==> config.mk <==
export PLATFORM = asap7
export DESIGN_NAME = instr_fetch
export DESIGN_NICKNAME = d
export VERILOG_FILES = /design/src/rtl/instr_fetch.sv
export SDC_FILE = /design/constraint.sdc
export NUM_CORES = 1
export LEC_CHECK = 0
export BUFFER_PORTS_ARGS = -buffer_cell BUFx2_ASAP7_75t_R
export CAP_MARGIN = 20
export CORE_ASPECT_RATIO = 1.75
export CORE_MARGIN = 3
export CORE_UTILIZATION = 50
export CORNER = TC
export DETAILED_ROUTE_END_ITERATION = 16
export PLACE_DENSITY_LB_ADDON = 0.05
export SYNTH_ARGS = -nofsm -noshare
export SYNTH_HDL_FRONTEND = slang
export SYNTH_SLANG_ARGS = --single-unit
==> constraint.sdc <==
# times in ps, capacitances in fF
create_clock -name clk_87 -period 550 [get_ports clk_87]
set_input_delay 110 -clock clk_87 [delete_from_list [all_inputs] [get_ports clk_87]]
set_output_delay 110 -clock clk_87 [all_outputs]
set_load 3 [all_outputs]
==> src/rtl/instr_fetch.sv <==
// instr_fetch: MIPS IF stage owning the PC, a one-entry skid buffer and the IF/ID register.
// Define IF_PERF_EN to add the fetch/bubble performance counters.
`ifndef ADDR_WIDTH
`define ADDR_WIDTH 32
`endif
`ifndef INSTR_WIDTH
`define INSTR_WIDTH 32
`endif
module instr_fetch #(
  parameter logic [`ADDR_WIDTH-1:0] RESET_PC = '0,
  parameter int                     PC_STEP  = 4
) (
  input  logic                    clk_87,
  input  logic                    rst_87,
  output logic                    imem_req_87,
  output logic [`ADDR_WIDTH-1:0]  imem_addr_87,
  input  logic                    imem_ready_87,
  input  logic [`INSTR_WIDTH-1:0] imem_data_87,
  input  logic                    stall_87,
  input  logic                    branch_flag_87,
  input  logic [`ADDR_WIDTH-1:0]  branch_pc_87,
  input  logic                    halt_87,
  output logic [`INSTR_WIDTH-1:0] instr_87,
  output logic [`ADDR_WIDTH-1:0]  pc_next_87,
  output logic                    valid_87,
  output logic                    halted_87
`ifdef IF_PERF_EN
  ,
  output logic [31:0]             fetch_cnt_87,
  output logic [31:0]             bubble_cnt_87
`endif
);
  typedef enum logic [1:0] {S_FETCH, S_HOLD, S_HALT} state_t;
  localparam logic [`ADDR_WIDTH-1:0] STEP = `ADDR_WIDTH'(PC_STEP);
  state_t                   state_q, state_d;
  logic [`ADDR_WIDTH-1:0]   pc_q, pc_d;
  logic [`INSTR_WIDTH-1:0]  skid_instr_q, skid_instr_d;
  logic [`ADDR_WIDTH-1:0]   skid_pc_q, skid_pc_d;
  logic [`INSTR_WIDTH-1:0]  instr_q, instr_d;
  logic [`ADDR_WIDTH-1:0]   pc_next_q, pc_next_d;
  logic                     valid_q, valid_d;
  logic                     load_valid, load_bubble;
  logic [`ADDR_WIDTH-1:0]   pc_inc, target;
  assign pc_inc       = pc_q + STEP;
  assign target       = {branch_pc_87[`ADDR_WIDTH-1:2], 2'b00};
  assign imem_req_87  = (state_q == S_FETCH) && !rst_87;
  assign imem_addr_87 = pc_q;
  assign instr_87     = instr_q;
  assign pc_next_87   = pc_next_q;
  assign valid_87     = valid_q;
  assign halted_87    = state_q == S_HALT;
  always_comb begin
    state_d      = state_q;
    pc_d         = pc_q;
    skid_instr_d = skid_instr_q;
    skid_pc_d    = skid_pc_q;
    instr_d      = instr_q;
    pc_next_d    = pc_next_q;
    valid_d      = valid_q;
    load_valid   = 1'b0;
    load_bubble  = 1'b0;
    case (state_q)
      S_FETCH: begin
        if (stall_87) begin
          if (imem_ready_87) begin
            pc_d         = pc_inc;
            skid_instr_d = imem_data_87;
            skid_pc_d    = pc_inc;
            state_d      = S_HOLD;
          end
        end else if (halt_87) begin
          instr_d   = '0;
          pc_next_d = '0;
          valid_d   = 1'b0;
          state_d   = S_HALT;
        end else if (branch_flag_87) begin
          pc_d        = target;
          instr_d     = '0;
          pc_next_d   = '0;
          valid_d     = 1'b0;
          load_bubble = 1'b1;
        end else if (imem_ready_87) begin
          pc_d       = pc_inc;
          instr_d    = imem_data_87;
          pc_next_d  = pc_inc;
          valid_d    = 1'b1;
          load_valid = 1'b1;
        end else begin
          instr_d     = '0;
          pc_next_d   = '0;
          valid_d     = 1'b0;
          load_bubble = 1'b1;
        end
      end
      S_HOLD: begin
        if (stall_87) begin
          state_d = S_HOLD;
        end else if (halt_87) begin
          instr_d   = '0;
          pc_next_d = '0;
          valid_d   = 1'b0;
          state_d   = S_HALT;
        end else if (branch_flag_87) begin
          // the skid entry lies on the wrong path; drop it and refetch at target
          pc_d         = target;
          skid_instr_d = '0;
          skid_pc_d    = '0;
          instr_d      = '0;
          pc_next_d    = '0;
          valid_d      = 1'b0;
          load_bubble  = 1'b1;
          state_d      = S_FETCH;
        end else begin
          instr_d    = skid_instr_q;
          pc_next_d  = skid_pc_q;
          valid_d    = 1'b1;
          load_valid = 1'b1;
          state_d    = S_FETCH;
        end
      end
      default: begin
        instr_d   = '0;
        pc_next_d = '0;
        valid_d   = 1'b0;
        state_d   = S_HALT;
      end
    endcase
  end
  always_ff @(posedge clk_87) begin
    if (rst_87) begin
      state_q      <= S_FETCH;
      pc_q         <= RESET_PC;
      skid_instr_q <= '0;
      skid_pc_q    <= '0;
      instr_q      <= '0;
      pc_next_q    <= '0;
      valid_q      <= 1'b0;
    end else begin
      state_q      <= state_d;
      pc_q         <= pc_d;
      skid_instr_q <= skid_instr_d;
      skid_pc_q    <= skid_pc_d;
      instr_q      <= instr_d;
      pc_next_q    <= pc_next_d;
      valid_q      <= valid_d;
    end
  end
`ifdef IF_PERF_EN
  logic [31:0] fetch_cnt_q, bubble_cnt_q;
  assign fetch_cnt_87  = fetch_cnt_q;
  assign bubble_cnt_87 = bubble_cnt_q;
  always_ff @(posedge clk_87) begin
    if (rst_87) begin
      fetch_cnt_q  <= '0;
      bubble_cnt_q <= '0;
    end else begin
      fetch_cnt_q  <= fetch_cnt_q + {31'd0, load_valid};
      bubble_cnt_q <= bubble_cnt_q + {31'd0, load_bubble};
    end
  end
`else
  logic unused_perf;
  assign unused_perf = load_valid ^ load_bubble;
`endif
endmodule
==> asap7_excerpts/config.mk <==
# Excerpt of asap7/config.mk
# A value set with ?= is a default, which the design's own settings replace.
export DONT_USE_CELLS          = *x1p*_ASAP7* *xp*_ASAP7*
export DONT_USE_CELLS          += SDF* ICG*
export MIN_ROUTING_LAYER       ?= M2
export MIN_CLK_ROUTING_LAYER   ?= M4
export MAX_ROUTING_LAYER       ?= M7
==> asap7_excerpts/tech.lef <==
# Excerpt of asap7/lef/asap7_tech_1x_201209.lef
LAYER M1
  TYPE ROUTING ;
  DIRECTION VERTICAL ;
  PITCH 0.036 ;
  WIDTH 0.018 ;
END M1
LAYER M2
  TYPE ROUTING ;
  DIRECTION HORIZONTAL ;
  WIDTH 0.018 ;
  PITCH 0.045 0.036 ;
END M2
LAYER M3
  TYPE ROUTING ;
  DIRECTION VERTICAL ;
  PITCH 0.036 ;
  WIDTH 0.018 ;
END M3
LAYER M4
  TYPE ROUTING ;
  DIRECTION HORIZONTAL ;
  PITCH 0.048 ;
  WIDTH 0.024 ;
END M4
LAYER M5
  TYPE ROUTING ;
  DIRECTION VERTICAL ;
  PITCH 0.048 ;
  WIDTH 0.024 ;
END M5
LAYER M6
  TYPE ROUTING ;
  DIRECTION HORIZONTAL ;
  PITCH 0.064 ;
  WIDTH 0.032 ;
END M6
LAYER M7
  TYPE ROUTING ;
  DIRECTION VERTICAL ;
  PITCH 0.064 ;
  WIDTH 0.032 ;
  TYPE ROUTING ;
  DIRECTION VERTICAL ;
END M7
# Excerpt of asap7/lef/asap7sc7p5t_28_R_1x_220121a.lef
SITE asap7sc7p5t
  CLASS CORE ;
  SIZE 0.054 BY 0.270 ;
END asap7sc7p5t
==> asap7_excerpts/setRC.tcl <==
# Excerpt of asap7/setRC.tcl
# kohm/um and fF/um, for estimates until the routed wires are extracted.
set_layer_rc -layer M2 -resistance 4.62311E-02 -capacitance 1.84542E-01
set_layer_rc -layer M3 -resistance 3.63251E-02 -capacitance 1.53955E-01
set_layer_rc -layer M4 -resistance 2.03083E-02 -capacitance 1.89434E-01
set_layer_rc -layer M5 -resistance 1.93005E-02 -capacitance 1.71593E-01
set_layer_rc -layer M6 -resistance 1.18619E-02 -capacitance 1.76146E-01
set_layer_rc -layer M7 -resistance 1.25311E-02 -capacitance 1.47030E-01
set_wire_rc -signal -resistance 3.23151E-02 -capacitance 1.73323E-01
set_wire_rc -clock -resistance 5.13971E-02 -capacitance 1.44549E-01
==> asap7_excerpts/cells.lib <==
/* Parts of the Liberty data used for synthesis and timing (excerpt, values as in the source). It
   holds, for a selection of cell families, the type with the most instances after synthesis of run
   1. It also covers part of the worst setup path after layout of run 1. Delay tables are given for
   some arcs of that path, cut to the rows and columns near its slews and loads. Further tables are
   examples, with their first few index points only. Units and nominal conditions, the same in each
   file, are given once. Everything else is left out. */
/* asap7/lib/NLDM/asap7sc7p5t_INVBUF_RVT_TT_nldm_220122.lib.gz */
library (asap7sc7p5t_INVBUF_RVT_TT_nldm_211120) {
  delay_model : table_lookup;
  capacitive_load_unit (1,ff);
  leakage_power_unit : "1pW";
  time_unit : "1ps";
  voltage_unit : "1V";
  nom_temperature : 25;
  nom_voltage : 0.7;
  operating_conditions (PVT_0P7V_25C) {
    process : 1;
    temperature : 25;
    voltage : 0.7;
  }
  lu_table_template (delay_template_7x7_x1) {
    variable_1 : input_net_transition;
    variable_2 : total_output_net_capacitance;
  }
  cell (BUFx10_ASAP7_75t_R) {
    area : 0.20412;
    pin (Y) {
      direction : output;
      function : "A";
      max_capacitance : 368.64;
      timing () {
        related_pin : "A";
        timing_sense : positive_unate;
        timing_type : combinational;
        cell_fall (delay_template_7x7_x1) {
          index_1 ("40, 80, 160");
          index_2 ("23.04, 46.08, 92.16");
          values ( \
            "42.0433, 50.4936, 66.3514", \
            "53.2207, 61.8474, 77.7196", \
            "68.6556, 77.7016, 93.6286" \
          );
        }
      }
    }
    pin (A) {
      direction : input;
      capacitance : 1.20694;
      rise_capacitance : 1.20694;
      fall_capacitance : 1.20673;
    }
  }
  cell (BUFx2_ASAP7_75t_R) {
    area : 0.0729;
    leakage_power () {
      value : 136.426;
    }
    pin (Y) {
      direction : output;
      function : "A";
      max_capacitance : 92.16;
    }
    pin (A) {
      direction : input;
      capacitance : 0.534279;
      rise_capacitance : 0.534279;
      fall_capacitance : 0.53423;
    }
  }
  cell (INVx1_ASAP7_75t_R) {
    area : 0.04374;
    leakage_power () {
      value : 51.1588;
    }
    pin (Y) {
      direction : output;
      function : "!A";
      max_capacitance : 46.08;
      timing () {
        related_pin : "A";
        timing_sense : negative_unate;
        timing_type : combinational;
        cell_fall (delay_template_7x7_x1) {
          index_1 ("40, 80");
          index_2 ("2.88, 5.76, 11.52");
          values ( \
            "24.5832, 35.049, 53.655", \
            "33.1966, 47.1425, 68.0362" \
          );
        }
      }
    }
    pin (A) {
      direction : input;
      capacitance : 0.619928;
      rise_capacitance : 0.619928;
      fall_capacitance : 0.619647;
    }
  }
}
/* asap7/lib/NLDM/asap7sc7p5t_OA_RVT_TT_nldm_211120.lib.gz */
library (asap7sc7p5t_OA_RVT_TT_nldm_211120) {
  lu_table_template (delay_template_7x7_x1) {
    variable_1 : input_net_transition;
    variable_2 : total_output_net_capacitance;
  }
  cell (OA211x2_ASAP7_75t_R) {
    area : 0.11664;
    leakage_power () {
      value : 158.446;
    }
    pin (Y) {
      direction : output;
      function : "(A1 * B * C) + (A2 * B * C)";
      max_capacitance : 92.16;
    }
    pin (A1) {
      direction : input;
      capacitance : 0.488092;
      rise_capacitance : 0.483123;
      fall_capacitance : 0.488092;
    }
    pin (A2) {
      direction : input;
      capacitance : 0.516908;
      rise_capacitance : 0.516651;
      fall_capacitance : 0.516908;
    }
    pin (B) {
      direction : input;
      capacitance : 0.393812;
      rise_capacitance : 0.393812;
      fall_capacitance : 0.387549;
    }
    pin (C) {
      direction : input;
      capacitance : 0.404454;
      rise_capacitance : 0.404454;
      fall_capacitance : 0.395856;
    }
  }
  cell (OA21x2_ASAP7_75t_R) {
    area : 0.10206;
    pin (Y) {
      direction : output;
      function : "(A1 * B) + (A2 * B)";
      max_capacitance : 92.16;
      timing () {
        related_pin : "A2";
        timing_sense : positive_unate;
        timing_type : combinational;
        cell_fall (delay_template_7x7_x1) {
          index_1 ("80, 160");
          index_2 ("1.44, 2.88");
          values ( \
            "42.9291, 46.6267", \
            "55.0393, 59.0121" \
          );
        }
      }
    }
    pin (A1) {
      direction : input;
      capacitance : 0.554684;
      rise_capacitance : 0.547145;
      fall_capacitance : 0.554684;
    }
    pin (A2) {
      direction : input;
      capacitance : 0.584891;
      rise_capacitance : 0.583924;
      fall_capacitance : 0.584891;
    }
    pin (B) {
      direction : input;
      capacitance : 0.572654;
      rise_capacitance : 0.572654;
      fall_capacitance : 0.565111;
    }
  }
}
/* asap7/lib/NLDM/asap7sc7p5t_SEQ_RVT_TT_nldm_220123.lib */
library (asap7sc7p5t_SEQ_RVT_TT_nldm_220123) {
  lu_table_template (delay_template_7x7) {
    variable_1 : input_net_transition;
    variable_2 : total_output_net_capacitance;
  }
  power_lut_template (passive_power_template_7x1) {
    variable_1 : input_transition_time;
  }
  cell (DFFHQNx1_ASAP7_75t_R) {
    area : 0.2916;
    leakage_power () {
      value : 229.737;
    }
    pin (QN) {
      direction : output;
      function : "IQN";
      max_capacitance : 46.08;
      timing () {
        related_pin : "CLK";
        timing_sense : non_unate;
        timing_type : rising_edge;
        cell_rise (delay_template_7x7) {
          index_1 ("10, 20");
          index_2 ("5.76, 11.52");
          values ( \
            "74.7336, 98.3684", \
            "77.9935, 101.628" \
          );
        }
      }
    }
    pin (CLK) {
      direction : input;
      capacitance : 0.474736;
      rise_capacitance : 0.474467;
      fall_capacitance : 0.474736;
      internal_power () {
        when : "(!D * !QN)";
        fall_power (passive_power_template_7x1) {
          index_1 ("5, 10, 20");
          values ( \
            "0.573837, 0.570405, 0.564506" \
          );
        }
      }
    }
    pin (D) {
      direction : input;
      capacitance : 0.558822;
      rise_capacitance : 0.558822;
      fall_capacitance : 0.555706;
    }
    ff (IQN,IQNN) {
      clocked_on : "CLK";
      next_state : "!D";
    }
  }
}
/* asap7/lib/NLDM/asap7sc7p5t_SIMPLE_RVT_TT_nldm_211120.lib.gz */
library (asap7sc7p5t_SIMPLE_RVT_TT_nldm_211120) {
  lu_table_template (delay_template_7x7_x1) {
    variable_1 : input_net_transition;
    variable_2 : total_output_net_capacitance;
  }
  cell (NOR2x1_ASAP7_75t_R) {
    area : 0.08748;
    leakage_power () {
      value : 82.0628;
    }
    pin (Y) {
      direction : output;
      function : "(!A * !B)";
      max_capacitance : 46.08;
    }
    pin (A) {
      direction : input;
      capacitance : 1.00136;
      rise_capacitance : 0.963743;
      fall_capacitance : 1.00136;
    }
    pin (B) {
      direction : input;
      capacitance : 1.01718;
      rise_capacitance : 1.01718;
      fall_capacitance : 1.01471;
    }
  }
  cell (OR4x1_ASAP7_75t_R) {
    area : 0.10206;
    pin (Y) {
      direction : output;
      function : "(A) + (B) + (C) + (D)";
      max_capacitance : 46.08;
      timing () {
        related_pin : "A";
        timing_sense : positive_unate;
        timing_type : combinational;
        cell_fall (delay_template_7x7_x1) {
          index_1 ("40, 80");
          index_2 ("5.76, 11.52, 23.04");
          values ( \
            "62.2446, 81.9758, 119.677", \
            "71.8602, 91.7959, 129.553" \
          );
        }
      }
    }
    pin (A) {
      direction : input;
      capacitance : 0.596175;
      rise_capacitance : 0.596175;
      fall_capacitance : 0.592498;
    }
    pin (B) {
      direction : input;
      capacitance : 0.551855;
      rise_capacitance : 0.541074;
      fall_capacitance : 0.551855;
    }
    pin (C) {
      direction : input;
      capacitance : 0.547777;
      rise_capacitance : 0.537029;
      fall_capacitance : 0.547777;
    }
    pin (D) {
      direction : input;
      capacitance : 0.567232;
      rise_capacitance : 0.554792;
      fall_capacitance : 0.567232;
    }
  }
}
# After elaboration in Yosys (flattened, before gate mapping)
# Cells that the tools add are included.
[word_totals]
reg_bits = 163
input_bits = 70
out_inout_bits = 99
[classes]
addsub = 1
eq_ne = 11
n_mux = 48
n_reduce_logical = 8
[op_table]
columns = ["operator", "n"]
rows = [
  ["$mux W32", 29],
  ["$pmux W32 S2", 5],
  ["$add A32 B3 Y32 const B", 1],
  ["$ne A2 B2 Y1 const B", 6],
  ["$mux W2", 5],
  ["$reduce_and A5 Y1", 2],
  ["$ne A3 B3 Y1 const B", 3],
  ["$mux W1", 7],
  ["$pmux W2 S2", 1],
  ["$reduce_and A2 Y1", 2],
  ["$eq A2 B1 Y1 const B", 1],
  ["$eq A2 B2 Y1 const B", 1],
  ["$logic_not A2 Y1", 1],
  ["$pmux W1 S2", 1],
  ["$reduce_bool A2 Y1", 1],
  ["$logic_and A1 B1 Y1", 1],
  ["$logic_not A1 Y1", 1],
]

# Longest topological paths before layout
# Gate-level depths: netlist of run 1.
[depth]
ltp_word = 6
depth_mapped = 8

# Worst setup path after synthesis of run 1
# Ideal clock, no wire load.
[synth_timing]
kind = "input-to-reg"
start = "in stall_87"
end = "reg skid_pc_q[10]"
setup_time_ps = 17.2
arrival_ps = 329.4
slack_ps = 203.4
stages = 8
n_path_buf = 2
path_cell_list = "INVx1 > AND2x2 > AO32x1 > AND2x2 > BUFx2 > BUFx2 > OAI22x1 > AND2x2"
[synth_between]
elab_chain_len = 2
elab_cells_between_ends = 3
[synth_lines]
columns = ["element", "line_no", "text"]
rows = [
  ["start: declaration", "19", "input logic stall_87,"],
  ["$ne A2 B2 Y1 (no source line)", "-", ""],
  ["$reduce_and A5 Y1 (no source line) (*)", "-", ""],
  ["end signal: assignment", "142", "skid_pc_q <= skid_pc_d;"],
  ["end: declaration", "38", "logic [`ADDR_WIDTH-1:0] skid_pc_q, skid_pc_d;"],
]
# Mark *: on every way between the ends. The rest lies on a longest branch, timed or not.
# A chain may end at the register's enable or synchronous reset.

# Worst setup path in the final report of run 1
[layout_timing]
start = "reg state_q[1]"
end = "reg pc_next_q[6], in the netlist pc_next_87[6]"
[layout_between]
elab_chain_len = 3
elab_cells_between_ends = 6
[layout_lines]
columns = ["element", "line_no", "text"]
rows = [
  ["start: declaration", "35", "state_t state_q, state_d;"],
  ["start signal: assignment", "139", "state_q <= state_d;"],
  ["$eq A2 B1 Y1 / $logic_not A2 Y1 (equally long branches)", "62", "case (state_q)"],
  ["$ne A2 B2 Y1 (no source line)", "-", ""],
  ["$reduce_and A2 Y1 (no source line)", "-", ""],
  ["end signal: assignment", "144", "pc_next_q <= pc_next_d;"],
  ["end: declaration", "40", "logic [`ADDR_WIDTH-1:0] pc_next_q, pc_next_d;"],
]
# Parallel ways exist; a longest one is shown, timed or not.

# The excerpt's cells in the synthesized netlist of run 1
[synth_cells_by_type]
columns = ["lib_cell", "n", "area_um2"]
rows = [
  ["DFFHQNx1", 161, 46.948],
  ["INVx1", 136, 5.949],
  ["OA211x2", 75, 8.748],
  ["BUFx2", 71, 5.176],
  ["NOR2x1", 58, 5.074],
  ["OA21x2", 36, 3.674],
  ["OR4x1", 14, 1.429],
  ["types not in the excerpt (27)", 356, 40.941],
  ["all cells", 907, 117.938],
]

# Worst setup path after layout of run 1, arc by arc
# With extracted wires. A load is pins plus wire; the timer also models wire resistance, so a delay can differ from the table's value at that load.
[layout_launch]
kind = "reg-to-reg"
launch_clk_at_ps = 85.2
[layout_path_arcs]
columns = ["lib_cell", "arc", "edge_in_out", "wire_delay_in_ps", "input_transition_ps", "fanout", "output_load_fF", "arc_delay_ps"]
rows = [
  ["DFFHQNx1", "CLK->QN", "rise->rise", 0.0, 15.3, 8, 6.24, 78.2],
  ["INVx1", "A->Y", "rise->fall", 0.4, 66.5, 5, 4.23, 36.0],
  ["OR4x1", "A->Y", "fall->fall", 0.4, 44.8, 13, 14.21, 90.9],
  ["BUFx10", "A->Y", "fall->fall", 1.4, 109.6, 53, 57.09, 62.4],
  ["OA21x2", "A2->Y", "fall->fall", 26.7, 97.6, 1, 1.34, 45.3],
  ["OAI21x1", "B->Y", "fall->rise", 0.1, 14.4, 1, 0.74, 8.7],
  ["OA211x2", "B->Y", "rise->rise", 0.1, 33.9, 1, 0.61, 31.5],
]
[layout_path_end]
arrival_ps = 467.3
required_ps = 621.2
slack_ps = 153.9

==> results.txt, run 1 <==
----------------------------------------------------
[Run status]
  Outcome ... finished, final reports clean

[Timing]
  Tightest Pin Transition ... 268.1 ps
  Hold Fails Final Rpt ... 0
  Max_slew headroom ... 16.22%
  Achievable frequency ... 2.524 GHz
  Final-layout setup total negative slack ... 0 ps
  Worst hold margin ... 56.65 ps
  Layout Skew ... 5.744 ps
  Fraction of the cycle the final worst path needs ... 72.03%
  Unrepaired setup endpoints after global routing ... no
  Final Slew Violations ... 0
  Final worst path period need ... 396.1 ps
  Count of final setup violators ... 0

[Cells and area]
  # fillers ... 1314
  Register cell area after layout ... 46.95 sq um
  Share of post-route cells with drive strength above 1 ... 40.93%
  Diodes inserted ... 0
  Final instance area ... 135.3 sq um
  Area Overhead vs Synth ... 14.69%
  Final net count ... 1093
  Area used by multi-input combinational logic ... 59.03 sq um

[Logic synthesis]
  Fraction of synthesis flops using an asynchronous set or reset pin ... 0%
  Top-count cell post-synth ... DFFHQNx1_ASAP7_75t_R
  Fraction of post-synthesis cell area in the top cell type by area ... 39.81%
  Share of synthesized cell area in full adder, half adder and majority cells ... 0%
  Compound-gate portion of the synthesized area ... 33.30%
  Xor/xnor share of the synthesized area ... 2.460%
  Post-Synthesis Cell Area ... 117.9 sq um
  Synth top area cells ... DFFHQNx1_ASAP7_75t_R 40%, OA211x2_ASAP7_75t_R 7.4%, OAI21x1_ASAP7_75t_R 6.7%
  Netlist cell types ... 34
  Sequential fraction of the synthesis area ... 39.81%
  Synth Area per Inst ... 0.1300 sq um
  Top cell types by occurrence after synthesis ... 161 x DFFHQNx1_ASAP7_75t_R, 136 x INVx1_ASAP7_75t_R, 75 x OA211x2_ASAP7_75t_R
  Largest area contributor in the netlist ... DFFHQNx1_ASAP7_75t_R
  Total of warnings raised by yosys ... 1
  Syn Inst Count ... 907
  Synthesized-area fraction occupied by and/or/nand/nor cells ... 14.29%
  Post-synth top flop ... DFFHQNx1_ASAP7_75t_R
  Synthesized flop and latch total ... 161
  Combinational family with the most area after synthesis ... compound AO/OA/AOI/OAI gates

[Flow run]
  Count of max-cap constraint violations ... 0

[Drt]
  WL final ... 2976 um
  Amount of wire on M3 after detailed routing ... 1374 um
  M4 WL ... 385 um
  Number of design rule violations left after detail routing ... 0
  Via Count ... 8374
  Number of DRC markers after the initial detailed-route iteration ... 166
  Detailed Routing Iterations Pass 1 ... 4
  Wire length on M2 ... 1049 um
  Average detailed-routed wire length per instance ... 2.514 um
  ANT nets after route ... 0
  Via/cell ratio ... 7.073

[Worst setup path]
  Register-to-Register Path Depth ... 6
  Delay-heaviest family, CP ... buffers and inverters
  Buf+Inv Stages, Crit Path ... 2
  Maximum fanout encountered on the critical timing path ... 53
  Cell breakdown of the critical path ... INVx1 > OR4x1 > BUFx10 > OA21x2 > OAI21x1 > OA211x2
  Startpoint type of the worst setup path ... register
  Required time at the endpoint of the critical path ... 621 ps
  Endpoint class of the critical path ... register
  Max incr delay on CP ... 91 ps
  Logic depth of the worst setup path including buffers ... 6
  Data arrival time of the critical path ... 467 ps
  Start-to-end type of the worst setup path ... register to register
  Slowest stage cell on the critical path ... OR4x1_ASAP7_75t_R

[Pwr]
  Power per standard cell area ... 6531 mW/mm^2
  Pleak ... 116.4 nW
  Peak supply drop ... 0.002209 V

[CTS]
  Clock transition at the registers of the reported paths ... 17 ps
  Clock root buffer ... BUFx4_ASAP7_75t_R
  Buffer count from post-CTS setup fixing ... 0
  TritonCTS clock tree ... done
  # resized after CTS ... 0
  CTS Hold Bufs ... 0
  H-tree levels ... 4
  Number of buffers created by CTS ... 17
  Clk sink count ... 161
  Buffer levels on the longest clock path ... 2
  Clock latency on the worst-skew pair ... 87 ps

[Worst hold path]
  Hold Path Cell Cnt ... 4
  Worst hold path class ... primary input to register

[Placed design]
  Final HPWL DP ... 2120 um
  Placed Instance Area ... 129.4 sq um
  Gpl congestion ... 0.5407
  Number of input and output port buffers inserted ... 164

[Global route]
  GRT overflow ... 0
  Maximum number of pins on one net before global-route repair ... 103
  GR Util All Layers ... 7.737%
  Number of global-route vias before repair ... 7898
  Wire length of the first global-routing pass ... 4491 um

[Floorplanning]
  Die Y ... 26.32 um
  Ports ... 169
  Std-Cell Core Area ... 230.9 sq um
  Starting utilization of the core area ... 51.08%
  Die Span X ... 17.61 um
  Area of the die ... 463.4 sq um
  Number of placement rows ... 74

----------------------------------------------------
==> layout make-up <==
cell class	count	share of cell area [%]
flip-flops and latches	161	34.71
clock inverters	4	0.2371
multi-input cells	531	43.65
tie cells	2	0.06468
inverters	136	4.409
well taps	148	3.191
repair buffers	174	9.669
clock buffers	28	4.075
==> final timing paths <==
kind	start	to	slack, ps
setup / recovery	state_q[1]	pc_next_87[6]	154
hold / removal	imem_data_87[25]	skid_instr_q[25]	57
setup reg to reg	state_q[1]	pc_next_87[6]	154
hold reg to reg	pc_next_87[8]	pc_next_87[8]	59
==> tightest hold or removal path, stage by stage <==
cell                delay (ps)
BUFx2_ASAP7_75t_R           16
INVx1_ASAP7_75t_R            7
OA22x2_ASAP7_75t_R          16
NOR2x1_ASAP7_75t_R           8
==> layer usage <==
metal  share of wire [%]  up-vias  GRT usage, %
M1                     -     3345             -
M2                    35     4535         15.33
M7                     0        -             0
M3                    46      402         14.63
M4                    13       92         4.677
M6                     0        0             0
M5                   5.6        0         3.433
==> power breakdown <==
group          internal, W  switching [W]
logic            0.0000692      0.0000864
clock network     0.000208       0.000133
registers         0.000372      0.0000140
total             0.000650       0.000234
==> logic make-up (layout without fill, tap and decap cells) <==
group                     count (synthesis)  in the layout
other                                     1              2
buffers and inverters                   214            342
and+or+nand+nor                         186            186
xor gates and xnor gates                 18             18
DFF                                     161            161
AOI/OAI and AO/OA                       327            327
==> registers in the layout, indices dropped and copies added, names as in the netlist <==
| name | flops |
|---|---|
| valid_87 | 1 |
| skid_instr_q | 32 |
| skid_pc_q | 32 |
| instr_87 | 32 |
| pc_next_87 | 32 |
| state_q | 2 |
| imem_addr_87 | 30 |
==> placed cells by master (no fill, tap or decap), types with 2 or more instances in the layout <==
cell	n
AO222x2_ASAP7_75t_R	4
NAND2x1_ASAP7_75t_R	27
INVx3_ASAP7_75t_R	3
TIELOx1_ASAP7_75t_R	2
OAI21x1_ASAP7_75t_R	68
OR3x1_ASAP7_75t_R	26
OR5x1_ASAP7_75t_R	3
BUFx24_ASAP7_75t_R	2
BUFx3_ASAP7_75t_R	8
BUFx2_ASAP7_75t_R	166
OA22x2_ASAP7_75t_R	30
BUFx4f_ASAP7_75t_R	2
OA211x2_ASAP7_75t_R	75
BUFx6f_ASAP7_75t_R	2
INVx1_ASAP7_75t_R	135
AO221x1_ASAP7_75t_R	4
AO21x1_ASAP7_75t_R	52
OR2x2_ASAP7_75t_R	8
XNOR2x2_ASAP7_75t_R	17
BUFx10_ASAP7_75t_R	21
AND3x1_ASAP7_75t_R	6
AOI21x1_ASAP7_75t_R	5
AO32x1_ASAP7_75t_R	5
AND2x2_ASAP7_75t_R	39
NOR2x1_ASAP7_75t_R	58
OR4x1_ASAP7_75t_R	14
OA21x2_ASAP7_75t_R	36
AOI211x1_ASAP7_75t_R	13
OAI22x1_ASAP7_75t_R	21
NOR3x1_ASAP7_75t_R	3
OA222x2_ASAP7_75t_R	7
DFFHQNx1_ASAP7_75t_R	161
AO22x1_ASAP7_75t_R	6
==> metrics by stage <==
stage | total power [W] | setup slack, ps | instances | util, %
after CTS | 0.0008890 | 161.4 | 1184 | 58.58
after global routing | 0.0009057 | 145.4 | 1184 | 58.58
after global placement | 0.0005533 | 128.6 | 1152 | 56.06
after detailed placement | 0.0005539 | 127.4 | 1152 | 56.06
final | 0.0008834 | 153.9 | 1184 | 58.58
after floorplan | 0.0005172 | 203.4 | 908 | -
(Power assumes the default switching activity.)
==> run 2: changes to the inputs <==
Clock period 550 ps to 320 ps, I/O delays scaled along.
==> results.txt, run 2 (synthesis gave the netlist of run 1 again) <==
----------------------------------------------------
[Worst hold path]
  Worst hold path class ... primary input to register
  Worst-case hold path end point ... skid_instr_q[3]
  Startpoint of the lowest-slack hold path ... imem_data_87[3]
  Hold Path Cell Cnt ... 4 (unchanged)

[Timing]
  Max_slew headroom ... 61.72% (+46 points)
  Final-layout setup total negative slack ... -13.67 ps (-13.67 ps)
  Worst hold margin ... 9.990 ps (-46.66 ps)
  Tightest Pin Transition ... 122.5 ps (-145.6 ps)
  Worst Slack Setup Final ... -7.878 ps (-161.7 ps)
  Unrepaired setup endpoints after global routing ... yes
  Achievable frequency ... 3.050 GHz (+21%)
  Hold Fails Final Rpt ... 0 (unchanged)
  Layout Skew ... 6.872 ps (+1.128 ps)
  Final worst path period need ... 327.9 ps (-68.26 ps)
  Final Slew Violations ... 0 (unchanged)
  Fraction of the cycle the final worst path needs ... 102.5% (+30 points)
  Count of final setup violators ... 2 (+2)

[Pwr]
  Share of power burned in combinational logic ... 18.8% (+1.2 points)
  Switching power as a share of total power ... 26.40% (-0.059 points)
  Power per standard cell area ... 10970 mW/mm^2 (+68%)
  Clock network power share ... 38.6% (about the same)
  Seq pwr share ... 42.6% (-1.1 points)
  Cell internal power dissipation ... 0.001135 W (+75%)
  Peak supply drop ... 0.004272 V (+93%)
  NetSw ... 0.0004073 W (+74%)
  Overall power consumption ... 0.001543 W (+75%)
  Pleak ... 126.7 nW (+8.8%)

[Worst setup path]
  Endpoint class of the critical path ... register
  Reg-to-reg critical path endpoint ... imem_addr_87[30]
  Cell seen most often among critical-path stages ... OR5x1_ASAP7_75t_R
  Slowest stage cell on the critical path ... OR5x1_ASAP7_75t_R
  Register-to-Register Path Depth ... 7 (+1)
  Worst reg-to-reg setup slack ... -8 ps (-162 ps)
  Cell breakdown of the critical path ... OR5x1 > OR5x1 > BUFx6f > OR3x1 > XNOR2x1 > AO222x2 > AND2x4
  Logic depth of the worst setup path including buffers ... 7 (+1)
  Start of the worst register-to-register path ... imem_addr_87[6]
  Buf+Inv Stages, Crit Path ... 1 (-1)
  Delay-heaviest family, CP ... simple AND/OR/NAND/NOR gates
  Start-to-end type of the worst setup path ... register to register
  Required time at the endpoint of the critical path ... 399 ps (-222 ps)
  Data arrival time of the critical path ... 407 ps (-60 ps)
  Startpoint type of the worst setup path ... register
  Beginning of the critical path ... imem_addr_87[6]
  Max incr delay on CP ... 59 ps (-32 ps)
  Maximum fanout encountered on the critical timing path ... 7 (-87%)

[Cells and area]
  Share of post-route cells with drive strength above 1 ... 44.20% (+3.3 points)
  Final net count ... 1143 (+4.6%)
  Diodes inserted ... 0 (unchanged)
  Final instance area ... 140.6 sq um (+4.0%)
  Register cell area after layout ... 46.96 sq um (about the same)
  Leading cell type in the layout, fill and taps excluded ... BUFx2_ASAP7_75t_R
  Area used by multi-input combinational logic ... 59.24 sq um (+0.35%)
  Commonest cells after routing, fill and taps aside ... 166 x BUFx2_ASAP7_75t_R, 160 x DFFHQNx1_ASAP7_75t_R, 135 x INVx1_ASAP7_75t_R, 75 x OA211x2_ASAP7_75t_R, 68 x OAI21x1_ASAP7_75t_R
  Utilization after layout ... 60.91% (+2.3 points)
  # fillers ... 1278 (-2.7%)
  Area Overhead vs Synth ... 19.25%

[Global route]
  Maximum number of pins on one net before global-route repair ... 76 (-26%)
  Wire length of the first global-routing pass ... 4631 um (+3.1%)
  GRT overflow ... 0 (unchanged)
  Number of global-route vias before repair ... 8216 (+4.0%)
  GR Util All Layers ... 7.981% (+0.24 points)

[Placed design]
  Final HPWL DP ... 2262 um (+6.7%)
  Number of input and output port buffers inserted ... 164 (unchanged)
  Gpl congestion ... 0.5405 (about the same)
  Placed Instance Area ... 134.0 sq um (+3.6%)

[Drt]
  Via/cell ratio ... 7.064 (-0.12%)
  Detailed Routing Iterations Pass 1 ... 4 (unchanged)
  Via Count ... 8717 (+4.1%)
  WL final ... 3087 um (+3.7%)
  Number of DRC markers after the initial detailed-route iteration ... 147 (-11%)
  ANT nets after route ... 0 (unchanged)
  Number of design rule violations left after detail routing ... 0 (unchanged)
  Average detailed-routed wire length per instance ... 2.502 um (-0.47%)

[Floorplanning]
  Area of the die ... 463.4 sq um (unchanged)
  Ports ... 169 (unchanged)
  Starting utilization of the core area ... 51.08% (unchanged)
  Die Y ... 26.32 um (unchanged)
  Number of placement rows ... 74 (unchanged)
  Die Span X ... 17.61 um (unchanged)
  Std-Cell Core Area ... 230.9 sq um (unchanged)

[CTS]
  Clock root buffer ... BUFx4_ASAP7_75t_R
  TritonCTS clock tree ... done
  H-tree levels ... 4 (unchanged)
  Clock latency on the worst-skew pair ... 87 ps (about the same)
  Clk sink count ... 161 (unchanged)
  Clock transition at the registers of the reported paths ... 16 ps (about the same)
  Number of buffers created by CTS ... 17 (unchanged)
  Buffer levels on the longest clock path ... 2 (unchanged)

[Run status]
  Outcome ... finished, violations left
  Failing checks ... setup timing

[Flow run]
  Count of max-cap constraint violations ... 0 (unchanged)

----------------------------------------------------
run 2: changes by cell type in the layout (fill, tap and decap cells not counted), sizes merged:
cell and delta:
INV -1, BUF +51
run 2: metrics by stage:
step | worst slack, ps | cells
finish | -7.878 | 1234
global route | -13.63 | 1234
CTS | -4.757 | 1230
detailed placement | -4.281 | 1196
global placement | -2.663 | 1196
floorplan | -17.43 | 908
run 2: power groups by stage:
stage / Clock (W) / Combinational, W / Sequential [W]
floorplan: 0 / 0.000213 / 0.000676
global placement: 0 / 0.000290 / 0.000675
detailed placement: 0 / 0.000291 / 0.000676
CTS: 0.000604 / 0.000293 / 0.000657
global route: 0.000619 / 0.000307 / 0.000657
finish: 0.000596 / 0.000290 / 0.000657
run 2: how the worst max path moves through the flow:
stage	endpoint	slack, ps
floorplan	imem_addr_87[30]	-17
global placement	imem_addr_87[30]	-3
detailed placement	imem_addr_87[30]	-4
CTS	imem_addr_87[30]	-5
global route	imem_addr_87[30]	-14
finish	imem_addr_87[30]	-8
run 2: worst reg2reg max path: stages (launching register included):
cell,delay (ps)
DFFHQNx1_ASAP7_75t_R,53
OR5x1_ASAP7_75t_R,59
OR5x1_ASAP7_75t_R,52
BUFx6f_ASAP7_75t_R,24
OR3x1_ASAP7_75t_R,37
XNOR2x1_ASAP7_75t_R,30
AO222x2_ASAP7_75t_R,46
AND2x4_ASAP7_75t_R,19
run 2: final cells by class:
type	instances	area share (%)
multi-input cells	531	42.12
clock inverters	3	0.1866
repair buffers	224	12.90
inverters	136	4.240
well taps	148	3.069
tie cells	2	0.06220
clock buffers	29	4.033
flip-flops and latches	161	33.39
run 2: layer usage:
| layer | part of all wire [%] | vias to the layer above | wire length [um] | global-route usage (%) |
|---|---|---|---|---|
| M4 | 12 | 93 | 376 | 4.471 |
| M3 | 47 | 447 | 1459 | 15.61 |
| M1 | - | 3444 | - | - |
| M7 | 0 | - | 0 | 0 |
| M6 | 0 | 0 | 0 | 0 |
| M2 | 36 | 4733 | 1096 | 15.78 |
| M5 | 5.0 | 0 | 155 | 3.238 |
run 2: repair_timing:
item	in CTS	in global routing
setup buffers	1	3
gates cloned	0	1
pin swaps	2	9
endpoints found under the setup margin	2	15
gates resized for setup	0	6
hold buffers	1	0
endpoints found under the hold margin	3	0
==> run 3: changes to the inputs <==
Settings changed: ABC_AREA from default to 1.
==> results.txt, run 3 <==
----------------------------------------------------
[Run status]
  Outcome ... finished, final reports clean

[Worst hold path]
  Startpoint of the lowest-slack hold path ... branch_pc_87[23]
  Hold Path Cell Cnt ... 4 (unchanged)
  Worst-case hold path end point ... imem_addr_87[23]
  Worst hold path class ... primary input to register

[CTS]
  # resized after CTS ... 0 (unchanged)
  CTS Hold Bufs ... 9 (+8)
  H-tree levels ... 4 (unchanged)
  Number of buffers created by CTS ... 17 (unchanged)
  TritonCTS clock tree ... done
  Clock latency on the worst-skew pair ... 88 ps (about the same)
  Buffer count from post-CTS setup fixing ... 0 (-1)
  Clock root buffer ... BUFx4_ASAP7_75t_R
  Buffer levels on the longest clock path ... 2 (unchanged)
  Clk sink count ... 161 (unchanged)
  Clock transition at the registers of the reported paths ... 17 ps (about the same)

[Drt]
  Amount of wire on M3 after detailed routing ... 1568 um (+7.5%)
  M4 WL ... 416 um (+11%)
  Number of design rule violations left after detail routing ... 0 (unchanged)
  Number of DRC markers after the initial detailed-route iteration ... 157 (+6.8%)
  ANT nets after route ... 0 (unchanged)
  WL final ... 3326 um (+7.7%)
  Average detailed-routed wire length per instance ... 2.410 um (-3.7%)
  Detailed Routing Iterations Pass 1 ... 4 (unchanged)
  Via/cell ratio ... 6.796 (-3.8%)
  Via Count ... 9378 (+7.6%)
  Wire length on M2 ... 1196 um (+9.1%)

[Logic synthesis]
  Post-synth top flop ... DFFHQNx1_ASAP7_75t_R
  Syn Inst Count ... 1052 (+16%)
  Synth top area cells ... DFFHQNx1_ASAP7_75t_R 37%, OA21x2_ASAP7_75t_R 11%, INVx1_ASAP7_75t_R 5.9%
  Synth Area per Inst ... 0.1219 sq um (-6.3%)
  Top-count cell post-synth ... INVx1_ASAP7_75t_R
  Netlist cell types ... 34 (unchanged)
  Fraction of synthesis flops using an asynchronous set or reset pin ... 0% (unchanged)
  Largest area contributor in the netlist ... DFFHQNx1_ASAP7_75t_R
  Total of warnings raised by yosys ... 1 (unchanged)
  Top cell types by occurrence after synthesis ... 172 x INVx1_ASAP7_75t_R, 161 x DFFHQNx1_ASAP7_75t_R, 143 x OA21x2_ASAP7_75t_R
  Fraction of post-synthesis cell area in the top cell type by area ... 36.62% (-3.2 points)
  Synthesized flop and latch total ... 161 (unchanged)
  Post-Synthesis Cell Area ... 128.2 sq um (+8.7%)
  Sequential fraction of the synthesis area ... 36.62% (-3.2 points)

[Worst setup path]
  Start-to-end type of the worst setup path ... register to register
  Cell breakdown of the critical path ... AND2x2 > NAND2x1 > AO21x2 > NOR2x2 > INVx2 > NOR2x1 > AO21x1 > AND2x2
  Endpoint class of the critical path ... register
  Required time at the endpoint of the critical path ... 400 ps (about the same)
  Worst reg-to-reg setup slack ... 15 ps (+23 ps)
  Max incr delay on CP ... 77 ps (+18 ps)
  Startpoint type of the worst setup path ... register
  Maximum fanout encountered on the critical timing path ... 13 (+6)
  Data arrival time of the critical path ... 385 ps (-22 ps)
  Register-to-Register Path Depth ... 8 (+1)
  Slowest stage cell on the critical path ... DFFHQNx1_ASAP7_75t_R
  Start of the worst register-to-register path ... state_q[1]
  Reg-to-reg critical path endpoint ... skid_pc_q[18]
  Cell seen most often among critical-path stages ... AND2x2_ASAP7_75t_R

[Timing]
  Max_slew headroom ... 44.75% (-17 points)
  Unrepaired setup endpoints after global routing ... no
  Achievable frequency ... 3.278 GHz (+7.5%)
  Final Slew Violations ... 0 (unchanged)
  Final-layout setup total negative slack ... 0 ps (+13.67 ps)
  Worst Slack Setup Final ... 14.90 ps (+22.77 ps)
  Count of final setup violators ... 0 (-2)
  Layout Skew ... 6.400 ps (-0.4719 ps)
  Final worst path period need ... 305.1 ps (-22.77 ps)
  Tightest Pin Transition ... 176.8 ps (+54.31 ps)
  Fraction of the cycle the final worst path needs ... 95.35% (-7.1 points)
  Hold Fails Final Rpt ... 0 (unchanged)

[Placed design]
  Final HPWL DP ... 2488 um (+10%)
  Worst Setup Slack post-DPL ... 18.44 ps (+22.72 ps)
  Number of input and output port buffers inserted ... 164 (unchanged)
  Gpl congestion ... 0.5485 (+1.5%)

[Pwr]
  Peak supply drop ... 0.003851 V (-9.9%)
  Pleak ... 133.0 nW (+4.9%)
  Overall power consumption ... 0.001682 W (+9.0%)
  Power per standard cell area ... 11250 mW/mm^2 (+2.6%)

[Global route]
  GR Util All Layers ... 8.015% (+0.034 points)
  Maximum number of pins on one net before global-route repair ... 68 (-11%)
  Number of global-route vias before repair ... 8743 (+6.4%)
  Wire length of the first global-routing pass ... 4919 um (+6.2%)
  GRT overflow ... 0 (unchanged)

[Floorplanning]
  Starting utilization of the core area ... 51.20% (+0.12 points)
  Std-Cell Core Area ... 250.4 sq um (+8.4%)
  Die Span X ... 18.10 um (+2.8%)
  Number of placement rows ... 77 (+4.1%)
  Area of the die ... 492.0 sq um (+6.2%)
  Die Y ... 27.18 um (+3.3%)
  Ports ... 169 (unchanged)

[Cells and area]
  Commonest cells after routing, fill and taps aside ... 174 x BUFx2_ASAP7_75t_R, 170 x INVx1_ASAP7_75t_R, 161 x DFFHQNx1_ASAP7_75t_R, 143 x OA21x2_ASAP7_75t_R, 79 x AND2x2_ASAP7_75t_R
  # fillers ... 1429 (+12%)
  Leading cell type in the layout, fill and taps excluded ... BUFx2_ASAP7_75t_R
  Share of post-route cells with drive strength above 1 ... 42.17% (-2.0 points)
  Area Overhead vs Synth ... 16.61%
  Final net count ... 1285 (+12%)
  Diodes inserted ... 0 (unchanged)

[Flow run]
  Count of max-cap constraint violations ... 0 (unchanged)

----------------------------------------------------
==> run 3: metal layers <==
metal / GRT usage, % / vias to the layer above / share of wire [%]
M6: 0 / 0 / 0
M5: 2.749 / 0 / 4.4
M2: 15.94 / 5044 / 36
M1: - / 3769 / -
M7: 0 / - / 0
M3: 15.82 / 484 / 47
M4: 4.690 / 81 / 13
==> run 3: worst max-delay path, delay by kind of cell, from the launching register on <==
family | cells | cell delay (ps)
compound gates | 2 | 53
flops | 1 | 77
simple gates | 5 | 121
buf+inv | 1 | 39
==> run 3: final cells by class <==
type	count	area (sq um)	area share (%)
tie	2	0.08748	0.05853
clock buffer	25	5.249	3.512
timing repair buffer	214	16.96	11.34
inverter	180	8.136	5.443
sequential	161	46.95	31.41
tap	154	4.491	3.004
clock inverter	5	0.3937	0.2634
multi-input combinational	639	67.21	44.97
==> run 3: how the worst max path moves through the flow <==
stage                           from               end  cells after the start
final                     state_q[1]     skid_pc_q[18]                      8
after global routing      state_q[1]     skid_pc_q[15]                      8
after CTS                 state_q[1]     skid_pc_q[18]                      8
after detailed placement    stall_87     skid_pc_q[12]                      9
after global placement      stall_87     skid_pc_q[18]                      9
after floorplan           state_q[1]  imem_addr_87[18]                      9
==> run 3: where the power goes <==
part           leakage (nW)  internal [W]  switching (W)  total (W)
clock network          8.33      0.000348       0.000231   0.000579
registers              36.0      0.000665      0.0000275   0.000692
logic                  88.7      0.000183       0.000227   0.000411
==> run 3: kinds of logic (layout without fill, tap and decap cells) <==
logic type	after synthesis	count (layout)	share of synthesized area (%)
compound gates	357	357	30.16
simple gates	269	269	20.61
buf+inv	251	424	10.92
flops	161	161	36.62
xor+xnor	13	13	1.649
other cells	1	2	0.03412
==> run 3: stage by stage <==
stage / hold WS (ps) / utilization (%) / cells / instance area (sq um)
detailed placement: 63.78 / 57.19 / 1341 / 143.2
CTS: 12.64 / 59.71 / 1380 / 149.5
global route: 9.459 / 59.71 / 1380 / 149.5
finish: 16.16 / 59.71 / 1380 / 149.5
floorplan: 64.37 / - / 1053 / 128.2
global placement: 63.54 / 57.19 / 1341 / 143.2
